[config.mk]
export PLATFORM = asap7
export DESIGN_NAME = custom_axi_engine
export DESIGN_NICKNAME = d
export VERILOG_FILES = /design/src/rtl/custom_axi_engine.sv
export SDC_FILE = /design/constraint.sdc
export NUM_CORES = 1
export LEC_CHECK = 0
export BUFFER_PORTS_ARGS = -buffer_cell BUFx2_ASAP7_75t_R
export CAP_MARGIN = 20
export CORE_UTILIZATION = 58
export CORNER = WC
export CTS_BUF_LIST = BUFx8_ASAP7_75t_R BUFx16f_ASAP7_75t_R
export DETAILED_ROUTE_END_ITERATION = 16
export GPL_TIMING_DRIVEN = 0
export PLACE_DENSITY = 0.82
export SLEW_MARGIN = 15
export SYNTH_ARGS = -nofsm -noshare
export SYNTH_HDL_FRONTEND = slang
export SYNTH_SLANG_ARGS = --single-unit
[constraint.sdc]
# times in ps, capacitances in fF
create_clock -name clk_i -period 904 [get_ports clk_i]
set_input_delay 45.2 -clock clk_i [delete_from_list [all_inputs] [get_ports clk_i]]
set_output_delay 45.2 -clock clk_i [all_outputs]
set_load 0.5 [all_outputs]
[src/rtl/custom_axi_engine.sv]
// Iterative accumulate engine. A job adds step to a seed iter times and writes the
// sum into one of NUM_CH result channels. Overflow, zero-length jobs and abort end in ERROR.
module custom_axi_engine #(
  parameter int DATA_WIDTH = 32,
  parameter int NUM_CH     = 4,
  parameter int CNT_WIDTH  = 8
) (
  input  logic                         clk_i,
  input  logic                         rst_ni,
  input  logic                         start_i,
  input  logic [$clog2(NUM_CH)-1:0]    ch_sel_i,
  input  logic [DATA_WIDTH-1:0]        data_i,
  input  logic [DATA_WIDTH-1:0]        step_i,
  input  logic [CNT_WIDTH-1:0]         iter_i,
  input  logic                         abort_i,
  input  logic                         clear_err_i,
  output logic [1:0]                   status_o,
  output logic                         busy_o,
  output logic                         done_o,
  output logic [NUM_CH*DATA_WIDTH-1:0] result_o,
  output logic [NUM_CH-1:0]            result_valid_o,
  output logic [1:0]                   err_code_o,
  output logic [CNT_WIDTH-1:0]         iter_left_o
);

  localparam int CH_W = $clog2(NUM_CH);

  typedef enum logic [1:0] {
    S_IDLE  = 2'd0,
    S_BUSY  = 2'd1,
    S_DONE  = 2'd2,
    S_ERROR = 2'd3
  } state_t;

  localparam logic [1:0] ERR_NONE  = 2'd0;
  localparam logic [1:0] ERR_OVF   = 2'd1;
  localparam logic [1:0] ERR_ZERO  = 2'd2;
  localparam logic [1:0] ERR_ABORT = 2'd3;

  state_t                  state_reg;
  logic [DATA_WIDTH-1:0]   acc_reg;
  logic [DATA_WIDTH-1:0]   step_reg;
  logic [CH_W-1:0]         ch_reg;
  logic [CNT_WIDTH-1:0]    cnt_reg;
  logic [1:0]              err_reg;
  logic [DATA_WIDTH-1:0]   result_reg [NUM_CH];
  logic [NUM_CH-1:0]       valid_reg;

  logic [DATA_WIDTH:0]     sum_next;
  logic                    ch_ok;

  // The extra top bit of the sum is the carry that flags overflow.
  assign sum_next = {1'b0, acc_reg} + {1'b0, step_reg};
  assign ch_ok    = (int'(ch_sel_i) < NUM_CH);

  always_ff @(posedge clk_i or negedge rst_ni) begin
    if (!rst_ni) begin
      state_reg <= S_IDLE;
      acc_reg   <= '0;
      step_reg  <= '0;
      ch_reg    <= '0;
      cnt_reg   <= '0;
      err_reg   <= ERR_NONE;
      valid_reg <= '0;
      for (int i = 0; i < NUM_CH; i++) begin
        result_reg[i] <= '0;
      end
    end else begin
      case (state_reg)
        S_IDLE: begin
          if (start_i) begin
            if (iter_i == '0 || !ch_ok) begin
              state_reg <= S_ERROR;
              err_reg   <= ERR_ZERO;
            end else begin
              state_reg           <= S_BUSY;
              acc_reg             <= data_i;
              step_reg            <= step_i;
              cnt_reg             <= iter_i;
              ch_reg              <= ch_sel_i;
              valid_reg[ch_sel_i] <= 1'b0;
            end
          end
        end
        S_BUSY: begin
          // Abort outranks overflow, which outranks completion.
          if (abort_i) begin
            state_reg <= S_ERROR;
            err_reg   <= ERR_ABORT;
            cnt_reg   <= '0;
          end else if (sum_next[DATA_WIDTH]) begin
            state_reg <= S_ERROR;
            err_reg   <= ERR_OVF;
            cnt_reg   <= '0;
          end else begin
            acc_reg <= sum_next[DATA_WIDTH-1:0];
            cnt_reg <= cnt_reg - CNT_WIDTH'(1);
            if (cnt_reg == CNT_WIDTH'(1)) begin
              result_reg[ch_reg] <= sum_next[DATA_WIDTH-1:0];
              valid_reg[ch_reg]  <= 1'b1;
              state_reg          <= S_DONE;
            end
          end
        end
        S_DONE: begin
          state_reg <= S_IDLE;
        end
        S_ERROR: begin
          if (clear_err_i) begin
            state_reg <= S_IDLE;
            err_reg   <= ERR_NONE;
          end
        end
        default: state_reg <= S_IDLE;
      endcase
    end
  end

  generate
    for (genvar gi = 0; gi < NUM_CH; gi++) begin : g_result
      assign result_o[gi*DATA_WIDTH +: DATA_WIDTH] = result_reg[gi];
    end
  endgenerate

  assign status_o       = state_reg;
  assign busy_o         = (state_reg == S_BUSY);
  assign done_o         = (state_reg == S_DONE);
  assign result_valid_o = valid_reg;
  assign err_code_o     = err_reg;
  assign iter_left_o    = cnt_reg;

endmodule

; ---- After elaboration in Yosys (flattened, before gate mapping)
; Index checks and enable logic that the tools add are counted.
[totals]
ff_bits = 210
latchBits = 0
ram_bits = 0
mem_bits_ro = 0
inputBits = 79
out_inout_bits = 146
word_cells = 88
n_memories = 0
[classes]
addsub = 2
mul = 0
div_mod_pow = 0
n_lt_le_gt_ge = 6
n_eq_ne = 13
shifts = 0
muxes = 35
bitwise = 7
reduce_logical = 14
[ops]
columns = op, count
row1 = 2-to-1 mux 32 bit, 5
row2 = bitwise mux 128 bit, 1
row3 = demux 32 bit (select 2 bit), 1
row4 = one-hot mux 32 bit (2 select lines), 1
row5 = adder 32 x 32 -> 33 bit, 1
row6 = 2-to-1 mux 8 bit, 4
row7 = 2-to-1 mux 2 bit, 10
row8 = 2-to-1 mux 4 bit, 5
row9 = one-hot mux 8 bit (2 select lines), 1
row10 = != test 2 bit (second input constant), 6
row11 = AND reduction 5 bit, 2
row12 = AND reduction 3 bit, 3
row13 = == test 8 x 1 -> 1 bit (second input constant), 1
row14 = logical NOT 8 bit, 1
row15 = one-hot mux 2 bit (4 select lines), 1
row16 = one-hot mux 4 bit (2 select lines), 1
row17 = subtractor 8 x 1 -> 8 bit (second input constant), 1
row18 = less-than comparator 2 x 3 -> 1 bit (second input constant), 2
row19 = one-hot mux 2 bit (3 select lines), 1
row20 = AND reduction 6 bit, 1
row21 = bitwise AND 4 bit, 1
row22 = demux 1 bit (select 2 bit), 2
row23 = == test 2 bit (second input constant), 2
row24 = >= comparator 2 x 1 -> 1 bit (second input constant), 2
row25 = other kinds (16), 21

; ---- Depth between registers and ports, before layout
; Gate-level depths: netlist of the first run.
[logic_depth]
depth_word = 9
ltp_mapped = 13

; ---- Least setup slack after synthesis of the first run
; Ideal clock, no wire load.
[synth_path]
kind = register -> register
start = register step_reg[0]
end = register acc_reg[17]
setup_time_ps = 34.1
arrival_time_ps = 620.0
required_ps = 869.9
path_slack_ps = 249.9
path_stages_with_launch = 12
n_path_buf = 2
cell_sequence = DFFASRHQNx1 > NOR2x1 > FAx1 > MAJx2 > OA211x2 > OR5x1 > AO21x2 > AO21x1 > AOI21x1 > BUFx6f > BUFx3 > OA21x2
[synth_between]
elab_chain_cells = 4
word_cells_on_any_way = 6
cone_classes = add/sub: 1 / eq/ne: 1 / mux: 3 / reduce/logical: 1
[synth_lines]
columns = element, line_no
row1 = "start, declared", 42  ; logic [DATA_WIDTH-1:0] step_reg;
row2 = "start signal, assigned", 78  ; step_reg <= step_i;
row3 = adder 32 x 32 -> 33 bit (*), 53  ; assign sum_next = {1'b0, acc_reg} + {1'b0, step_reg};
row4 = 2-to-1 mux 32 bit, 91  ; end else if (sum_next[DATA_WIDTH]) begin
row5 = 2-to-1 mux 32 bit, 87  ; if (abort_i) begin
row6 = one-hot mux 32 bit (2 select lines), 69  ; case (state_reg)
row7 = "end signal, assigned", 77  ; acc_reg <= data_i;
row8 = "end signal, assigned", 96  ; acc_reg <= sum_next[DATA_WIDTH-1:0];
row9 = "end, declared", 41  ; logic [DATA_WIDTH-1:0] acc_reg;
; Every way passes the cells marked *; elsewhere a longest branch is shown, timed or not. The select of a mux whose other input is x is not followed.
; A chain may end at the register's enable or synchronous reset.

; ---- Final worst setup path of the first run
[layout_path]
start = register step_reg[0]
end = register acc_reg[18]
; Same word-level chain as after synthesis.

==> results.sh, run 1 <==
export IMPL_fin_crit_sh_pct=81.9
export IMPL_drc=0
export IMPL_rsz0062_at_grt="no"
export IMPL_postRouteAntennaNets=0
export IMPL_coreArea_um2=321
export IMPL_hold_viol=0
export IMPL_crit_fanout=10
export IMPL_largest_register_ffs=128
export IMPL_clock_sinks=210
export IMPL_slew_violations=0
export IMPL_fin_crit_ps=740
export IMPL_syn_avg_cell_area_um2=0.140
export IMPL_vias_per_cell=7.45
export IMPL_io_buffer_count=224
export IMPL_cap_viol_max_count=0
export IMPL_syn_to_final_growth_pct=23.3
export IMPL_ys_seq_elements=210
export IMPL_dieArea_um2=404
export IMPL_timing_fmax_ghz=1.35
export IMPL_synthArstFlopShare_pct=100
export IMPL_drt_iter0_drc=353
export IMPL_synth_compound_area_share_pct=27.9
export IMPL_cp_arrival_ps=825
export IMPL_io_pins=225
export IMPL_fin_tns_setup_ps=0
export IMPL_yosysSeqAreaShare_pct=41.9
export IMPL_insertion_delay_ps=120
export IMPL_nets=2004
export IMPL_wl_per_cell_um=2.33
export IMPL_rows=66
export IMPL_slew_headroom_pct=58.8
export IMPL_gr_usage_all_layers_pct=14.1
export IMPL_layout_common_cells="BUFx2 (381), DFFASRHQNx1 (210), TIEHIx1 (210)"
export IMPL_cts_root_buffer_cell="BUFx8"
export IMPL_wirelength_um=4830
export IMPL_place_gp_congestion=0.606
export IMPL_yosysWarnings=1
export IMPL_postCtsSetupBuffers=0
export IMPL_htreeDepth=1
export IMPL_status="finished clean"
export IMPL_start_util_pct=59.1
export IMPL_min_path_type="input pin to asynchronous set/reset pin"
export IMPL_final_common_cell="BUFx2"
export IMPL_via_count=15500
export IMPL_worstSetupEndpointType="flop"
export IMPL_clock_skew_ps=9.83
export IMPL_synth_xor_area_share_pct=5.23
export IMPL_mappedNetlistArea_um2=190
export IMPL_clockBufferDepth=3
export IMPL_tightest_slew_ps=132
export IMPL_first_global_vias=13900
export IMPL_synth_ff_type="DFFASRHQNx1"
export IMPL_dr_pass1_iters=4
export IMPL_cts_buffers=26
export IMPL_drive_gt1_share_pct=42.2
export IMPL_critPathRequiredTime_ps=988
export IMPL_grt_start_max_net_pins=65
export IMPL_cts_tree="built"
export IMPL_synth_comb_area_leader="compound AO/OA/AOI/OAI gates"
export IMPL_synthAdderAreaFrac_pct=1.42
export IMPL_clk_pin_slew_ps=23
export IMPL_synth_simple_area_share_pct=15.4
export IMPL_syn_inst=1361
export IMPL_dieHeight_um=20.1
export IMPL_grt_pass1_wl_um=7360
export IMPL_worstSetupStartpointType="flop"
export IMPL_worstSetupPathType="flop to flop"
export IMPL_setup_viol=0
export IMPL_post_dp_hpwl_um=3740
export IMPL_diodes=0
export IMPL_overflow=0
export IMPL_cts_hold_fix_buffers=97
export IMPL_synth_cell_type_count=44
export IMPL_die_w_um=20.1
-- worst paths after layout --
path	start	endpoint	slack (ps)	depth (start not counted)
min	rst_ni	iter_left_o[1]$_DFFE_PN0P_	6	4
min reg2reg	result_o[43]$_DFFE_PN0P_	result_o[43]$_DFFE_PN0P_	84	1
max	step_reg[0]$_DFFE_PN0P_	acc_reg[18]$_DFFE_PN0P_	164	11
max in group asynchronous	rst_ni	result_o[54]$_DFFE_PN0P_	838	4
max reg2reg	step_reg[0]$_DFFE_PN0P_	acc_reg[18]$_DFFE_PN0P_	164	11
min in group clk_i	step_i[13]	step_reg[13]$_DFFE_PN0P_	6	4
-- critical path: stages (launching register included) --
cell         delay [ps]
DFFASRHQNx1         123
NOR2x1               40
FAx1                 46
MAJx2                55
OA211x2              53
OR5x1                79
AO21x2               52
AO21x1               52
AOI21x1              51
BUFx6f               53
BUFx3                49
AO22x2               44
-- cell families after synthesis --
group | Yosys count
XOR/XNOR | 62
adder cells (fa/ha/maj) | 20
flip-flops | 210
buffers and inverters | 271
AO/OA/AOI/OAI | 478
AND/OR/NAND/NOR | 319
other | 1
-- stage by stage --
| stage | hold slack (ps) | instance area [µm²] | setup slack [ps] | instances | util (%) |
|---|---|---|---|---|---|
| detailed placement | 62.8 | 221 | 180 | 1931 | 68.8 |
| floorplan | 17.0 | 199 | 250 | 1570 | - |
| finish | 5.98 | 234 | 164 | 2075 | 72.9 |
| global placement | 81.3 | 219 | 185 | 1926 | 68.3 |
| CTS | 4.99 | 234 | 171 | 2075 | 72.9 |
| global route | 2.56 | 234 | 149 | 2075 | 72.9 |
-- cells in the mapped netlist, types with 9 or more instances --
library cell / count / share of area [%]
AOI21x1: 61 / 3.7
OA21x2: 156 / 8.4
OA211x2: 28 / 1.7
AO21x1: 113 / 5.2
NAND2x1: 55 / 2.5
XOR2x2: 29 / 2.4
AO22x1: 13 / 0.90
MAJx2: 19 / 1.3
AND4x1: 15 / 0.81
BUFx6f: 9 / 0.69
INVx1: 183 / 4.2
NOR2x1: 52 / 2.4
OR3x1: 50 / 2.3
OR4x1: 9 / 0.48
XNOR2x2: 33 / 2.8
AO21x2: 9 / 0.48
BUFx3: 16 / 0.74
AND2x2: 45 / 2.1
OR2x2: 32 / 1.5
OAI21x1: 44 / 2.7
BUFx2: 60 / 2.3
DFFASRHQNx1: 210 / 42
AND3x1: 42 / 1.9
-- routing by layer --
layer / vias to the layer above / wire [µm] / part of all wire [%] / global-route usage [%]
M1: 5532 / - / - / -
M2: 8343 / 1520 / 31 / 33.4
M3: 1391 / 2360 / 49 / 28.9
M4: 185 / 780 / 16 / 3.86
M5: 4 / 163 / 3.4 / 3.01
M6: 0 / 6 / 0.12 / 0
M7: - / 0 / 0 / 0
-- final cells by class --
class / count / area [µm²]
multi-input combinational: 879 / 94.9
clock inverter: 15 / 0.714
fill: 1702 / 87.0
inverter: 183 / 8.00
sequential: 210 / 79.6
tie: 210 / 9.19
buffer: 88 / 7.58
tap: 132 / 3.85
clock buffer: 32 / 5.60
timing repair buffer: 326 / 25.0
Power of run 1 is not shown: default switching activity piles up to over one toggle a cycle in this logic, so the estimate is an artifact.
==> inputs of run 2 (changes only) <==
Settings changed: CORE_UTILIZATION 58 to 53, PLACE_DENSITY 0.82 to 0.79.
Clock period 904 ps to 650 ps, I/O delays scaled along.
==> run 2 against run 1 <==
Net effect:
- the flow now finishes with violations (negative setup slack)
- final cell count grew 3.8%
- critical path depth is the same
- count of clock-buffer cells in the layout up 1
- clock skew is 1.4 ps higher
- design area is 3.8% higher
- sequential share of layout area shrank 1.2 points
- sequential cell count did not move
- highest routed layer is now M5
==> results.sh, run 2 (synthesis results as in run 1) <==
export IMPL_cp_cell_sequence="NOR2x1 > FAx1 > MAJx2 > OA211x2 > OR5x1 > AO21x2 > AO21x2 > AO21x2 > BUFx6f > OA211x2 > AO21x2"
export IMPL_violations="negative setup slack"
export IMPL_hp_start="data_i[30]"
export IMPL_slew_violations=0
export IMPL_worstSetupStartpointType="flop"
export IMPL_min_path_type="input pin to flop"
export IMPL_status="finished with violations"
export IMPL_drt_iter0_drc=383
export IMPL_cp_arrival_ps=784
export IMPL_vias_per_cell=7.33
export IMPL_drc=0
export IMPL_gr_usage_all_layers_pct=13.6
export IMPL_largest_register_ffs=128
export IMPL_critPathSlowestCell="DFFASRHQNx1"
export IMPL_dieArea_um2=438
export IMPL_via_count=15800
export IMPL_nets=2078
export IMPL_m2_usage_pct=31.1
export IMPL_io_pins=225
export IMPL_reg2regPathDepth=11
export IMPL_wirelength_um=5050
export IMPL_clockBufferDepth=3
export IMPL_postRouteAntennaNets=0
export IMPL_crit_fanout=5
export IMPL_cts_tree="built"
export IMPL_layout_common_cells="BUFx2 (433), DFFASRHQNx1 (210), TIEHIx1 (210)"
export IMPL_critPathBufInv=1
export IMPL_clk_pin_slew_ps=22
export IMPL_final_common_cell="BUFx2"
export IMPL_crit_top_cell="AO21x2"
export IMPL_insertion_delay_ps=122
export IMPL_reg2reg_from="step_reg[0]$_DFFE_PN0P_"
export IMPL_grt_busiest_layer="M2"
export IMPL_die_w_um=20.9
export IMPL_coreArea_um2=352
export IMPL_critPathRequiredTime_ps=759
export IMPL_post_dp_hpwl_um=3800
export IMPL_io_buffer_count=224
export IMPL_clock_skew_ps=11.2
export IMPL_rows=69
export IMPL_start_util_pct=54.0
export IMPL_wl_per_cell_um=2.34
export IMPL_htreeDepth=1
export IMPL_r2r_end="acc_reg[27]$_DFFE_PN0P_"
export IMPL_slew_headroom_pct=61.1
export IMPL_overflow=0
export IMPL_grtUsagem4_pct=3.62
export IMPL_cap_viol_max_count=0
export IMPL_setup_slack_ps=-25.5
export IMPL_dr_pass1_iters=4
export IMPL_reg2reg_setup_slack_ps=-25
export IMPL_tightest_slew_ps=124
export IMPL_fin_crit_ps=675
export IMPL_timing_fmax_ghz=1.48
export IMPL_diodes=0
export IMPL_cts_root_buffer_cell="BUFx8"
export IMPL_rsz0062_at_grt="yes"
export IMPL_place_gp_congestion=0.591
export IMPL_first_global_vias=14200
export IMPL_hold_viol=0
export IMPL_fin_crit_sh_pct=104
export IMPL_holdPathEnd="acc_reg[30]$_DFFE_PN0P_"
export IMPL_worst_path_largest_cell_delay_ps=107
export IMPL_fin_tns_setup_ps=-2262
export IMPL_cts_buffers=26
export IMPL_syn_to_final_growth_pct=28.0
export IMPL_fillers=1789
export IMPL_grt_start_max_net_pins=61
export IMPL_grt_pass1_wl_um=7570
export IMPL_critPathTopFamily="compound AO/OA/AOI/OAI gates"
export IMPL_dieHeight_um=20.9
export IMPL_drive_gt1_share_pct=44.7
export IMPL_holdWs_ps=3.22
export IMPL_hold_path_depth=5
export IMPL_m3_usage_pct=28.7
export IMPL_clock_sinks=210
export IMPL_setup_viol=157
export IMPL_worstSetupEndpointType="flop"
export IMPL_worstSetupPathType="flop to flop"
[run 2: changes by cell type in the layout (fill, tap and decap cells not counted), sizes merged]
cell / previous run / this run
INV: 198 / 196
BUF: 446 / 521
[run 2: cell type report]
cell class | instances | area (µm²) | share of cell area (%)
Multi-Input combinational cell | 879 | 95.2 | 39.1
Tie cell | 210 | 9.19 | 3.77
Inverter | 183 | 8.00 | 3.29
Timing Repair Buffer | 406 | 31.9 | 13.1
Tap cell | 138 | 4.02 | 1.65
Buffer | 82 | 8.91 | 3.66
Sequential cell | 210 | 79.6 | 32.7
Clock buffer | 33 | 5.92 | 2.43
Clock inverter | 13 | 0.627 | 0.258
[run 2: timing repair]
action | 4_1_cts | 5_1_grt
cloned | 3 | 3
hold endpoints to repair | 118 | 3
hold buffers | 146 | 3
endpoints found under the setup margin | 174 | 170
setup buffers | 18 | 3
pin swaps | 11 | 20
[run 2: worst max path at each step]
| stage | start | end | slack, ps | depth (start not counted) |
|---|---|---|---|---|
| finish | step_reg[0]$_DFFE_PN0P_ | acc_reg[27]$_DFFE_PN0P_ | -25 | 11 |
| detailed placement | step_reg[0]$_DFFE_PN0P_ | result_o[62]$_DFFE_PN0P_ | -70 | 12 |
| global placement | step_reg[0]$_DFFE_PN0P_ | result_o[94]$_DFFE_PN0P_ | -69 | 12 |
| floorplan | step_reg[0]$_DFFE_PN0P_ | acc_reg[29]$_DFFE_PN0P_ | -3 | 12 |
| CTS | step_reg[0]$_DFFE_PN0P_ | acc_reg[28]$_DFFE_PN0P_ | -16 | 11 |
| global route | step_reg[0]$_DFFE_PN0P_ | result_o[62]$_DFFE_PN0P_ | -33 | 12 |
[run 2: metal layers]
metal,vias to the layer above,wire [µm]
M1,5679,-
M2,8612,1630
M4,204,718
M7,-,0
M5,0,176
M6,0,0
M3,1298,2520
[run 2: through the flow]
step           setup WS (ps)  util, %  std cells  cell area [µm²]
6_report               -25.5     69.1       2154              243
5_1_grt                -32.9     69.1       2154              243
4_1_cts                -15.8     68.6       2147              242
3_5_place_dp           -69.8     62.8       1938              221
3_3_place_gp           -68.8     62.4       1932              220
2_1_floorplan          -2.58        -       1570              199
[run 2: worst min-delay path, stage by stage]
cell      delay, ps
BUFx2            23
BUFx2            28
INVx1            10
AND3x1           32
AOI221x1         16
Power of run 2 is left out for the same reason.
==> inputs of run 3 (changes only) <==
Settings changed: ABC_AREA set to 1.
==> run 3 against run 2 <==
Net effect:
- the flow now finishes without violations
- setup slack improved by 43 ps
- first-iteration DRC count down 32%
- register-to-register slack improved by 43 ps
- routed wire length fell by 1.6%
- hold slack improved by 1.5 ps
- critical path type unchanged
- largest cell class unchanged
==> results.sh, run 3 <==
export IMPL_nets=2330
export IMPL_syn_inst=1589
export IMPL_gr_usage_all_layers_pct=12.5
export IMPL_io_pins=225
export IMPL_fin_util_pct=67.6
export IMPL_fin_crit_ps=633
export IMPL_synth_ff_type="DFFASRHQNx1"
export IMPL_tightest_slew_ps=206
export IMPL_die_w_um=21.7
export IMPL_cts_buffers=26
export IMPL_stdcell_area_um2=259
export IMPL_rsz0062_at_grt="yes"
export IMPL_fillers=2107
export IMPL_postRouteAntennaNets=0
export IMPL_setup_viol=0
export IMPL_synth_cell_type_count=31
export IMPL_cap_viol_max_count=0
export IMPL_worstSetupEndpointType="flop"
export IMPL_clock_skew_ps=8.30
export IMPL_wirelength_um=4970
export IMPL_first_global_vias=15000
export IMPL_post_dp_hpwl_um=3900
export IMPL_rows=72
export IMPL_fin_cells=2407
export IMPL_io_buffer_count=224
export IMPL_placedCellCount=2169
export IMPL_critPathRequiredTime_ps=735
export IMPL_worstSetupPathType="flop to flop"
export IMPL_postPlaceCellArea_um2=238
export IMPL_drive_gt1_share_pct=30.5
export IMPL_wl_per_cell_um=2.06
export IMPL_cts_tree="built"
export IMPL_clockBufferDepth=3
export IMPL_dr_pass1_iters=4
export IMPL_start_util_pct=53.9
export IMPL_slew_violations=0
export IMPL_status="finished clean"
export IMPL_holdWs_ps=4.74
export IMPL_power_density_mw_per_mm2=8240
export IMPL_place_gp_congestion=0.582
export IMPL_synthArstFlopShare_pct=100
export IMPL_via_count=15900
export IMPL_p_leak_uw=2.73
export IMPL_synth_area_leaders="DFFASRHQNx1 (39%), NAND2x1 (16%), OAI21x1 (13%), INVx1 (5.4%), NOR2x1 (5.4%)"
export IMPL_slew_headroom_pct=35.5
export IMPL_final_common_cell="BUFx2"
export IMPL_vias_per_cell=6.60
export IMPL_timing_fmax_ghz=1.58
export IMPL_grt_start_max_net_pins=63
export IMPL_fin_crit_sh_pct=97.4
export IMPL_multiInputGateArea_um2=108
export IMPL_grt_pass1_wl_um=7710
export IMPL_drt_iter0_drc=260
export IMPL_synth_common_cells="NAND2x1 (369), INVx1 (256), OAI21x1 (230)"
export IMPL_syn_avg_cell_area_um2=0.130
export IMPL_largest_register_ffs=128
export IMPL_syn_to_final_growth_pct=25.5
export IMPL_hp_start="data_i[2]"
export IMPL_clk_pin_slew_ps=22
export IMPL_reg2reg_from="step_reg[0]$_DFFE_PN0P_"
export IMPL_worstSetupStartpointType="flop"
export IMPL_synth_top_area_share_pct=38.5
export IMPL_synth_most_common_cell="NAND2x1"
export IMPL_yosys_area_top_type="DFFASRHQNx1"
export IMPL_htreeDepth=1
export IMPL_yosysSeqAreaShare_pct=38.5
export IMPL_crit_fanout=8
export IMPL_register_area_um2=79.6
export IMPL_coreArea_um2=383
export IMPL_ir_worst_vdd_v=0.00351
export IMPL_min_path_type="input pin to flop"
export IMPL_cts_root_buffer_cell="BUFx8"
export IMPL_overflow=0
export IMPL_ys_seq_elements=210
export IMPL_clock_sinks=210
export IMPL_p_total_uw=2140
export IMPL_drc=0
export IMPL_dieHeight_um=21.7
export IMPL_insertion_delay_ps=120
export IMPL_yosysWarnings=1
export IMPL_mappedNetlistArea_um2=207
export IMPL_layout_common_cells="BUFx2 (438), NAND2x1 (369), INVx1 (265)"
export IMPL_crit_start="step_reg[0]$_DFFE_PN0P_"
export IMPL_diodes=0
export IMPL_dieArea_um2=473
export IMPL_hold_viol=0
export IMPL_cp_arrival_ps=718
[run 3: cell type report]
class	instances	share of cell area, %
tie cells	210	3.54
repair buffers	424	12.5
flip-flops and latches	210	30.7
plain buffers	73	3.35
clock inverters	11	0.197
clock buffers	30	2.02
multi-input cells	1044	41.7
well taps	144	1.62
inverters	261	4.44
[run 3: worst max-delay path: stages, from the launching register on]
cell	delay [ps]
DFFASRHQNx1	98
NOR2x1	39
FAx1	39
INVx1	32
NAND2x1	29
OAI21x1	26
AOI21x1	33
OAI21x1	30
AOI21x1	33
OAI21x1	41
BUFx3	55
NOR3x2	49
BUFx4f	54
NAND2x1	17
NAND2x1	18
[run 3: metrics by stage]
step                      setup WS (ps)  setup TNS, ps
after global placement            -51.2         -10750
after detailed placement          -35.8          -4049
final                              17.2              0
after CTS                         0.482              0
after global routing              -2.43          -26.5
after floorplan                    56.1              0
[run 3: per-layer routing]
layer	track usage [%]	part of all wire, %	wire length (µm)
M2	28.9	35	1720
M6	0	0	0
M7	0	0	0
M4	2.85	11	567
M5	2.07	2.5	124
M3	27.1	51	2550
[run 3: power by group]
group / internal, µW / switching, µW
Clock: 124 / 104
Sequential: 336 / 79.1
Combinational: 569 / 922
[run 3: cells by family after synthesis]
logic type,share of synthesized area (%)
and+or+nand+nor,25.1
AOI/OAI and AO/OA,20.9
buffers and inverters,9.38
DFF,38.5
xor gates and xnor gates,5.43
adders and majority gates,0.607
other,0.0212
[run 3: repair_timing]
| item | 4_1_cts | 5_1_grt |
|---|---|---|
| setup buffers | 7 | 22 |
| setup endpoints to repair | 144 | 144 |
| hold endpoints to repair | 225 | 2 |
| pin swaps | 3 | 4 |
| cloned | 0 | 3 |
| resized for setup | 33 | 12 |
| hold buffers | 163 | 2 |
[run 3: path summary, 6_finish.rpt]
| kind | to | slack, ps | cells after the start |
|---|---|---|---|
| min in group asynchronous | result_o[112]$_DFFE_PN0P_ | 17 | 5 |
| max | result_o[54]$_DFFE_PN0P_ | 17 | 14 |
| max reg2reg | result_o[54]$_DFFE_PN0P_ | 17 | 14 |
| max in group asynchronous | step_reg[5]$_DFFE_PN0P_ | 496 | 6 |
| min reg2reg | err_code_o[1]$_DFFE_PN0P_ | 85 | 1 |
| min | acc_reg[2]$_DFFE_PN0P_ | 5 | 5 |
(Power assumes the default switching activity.)
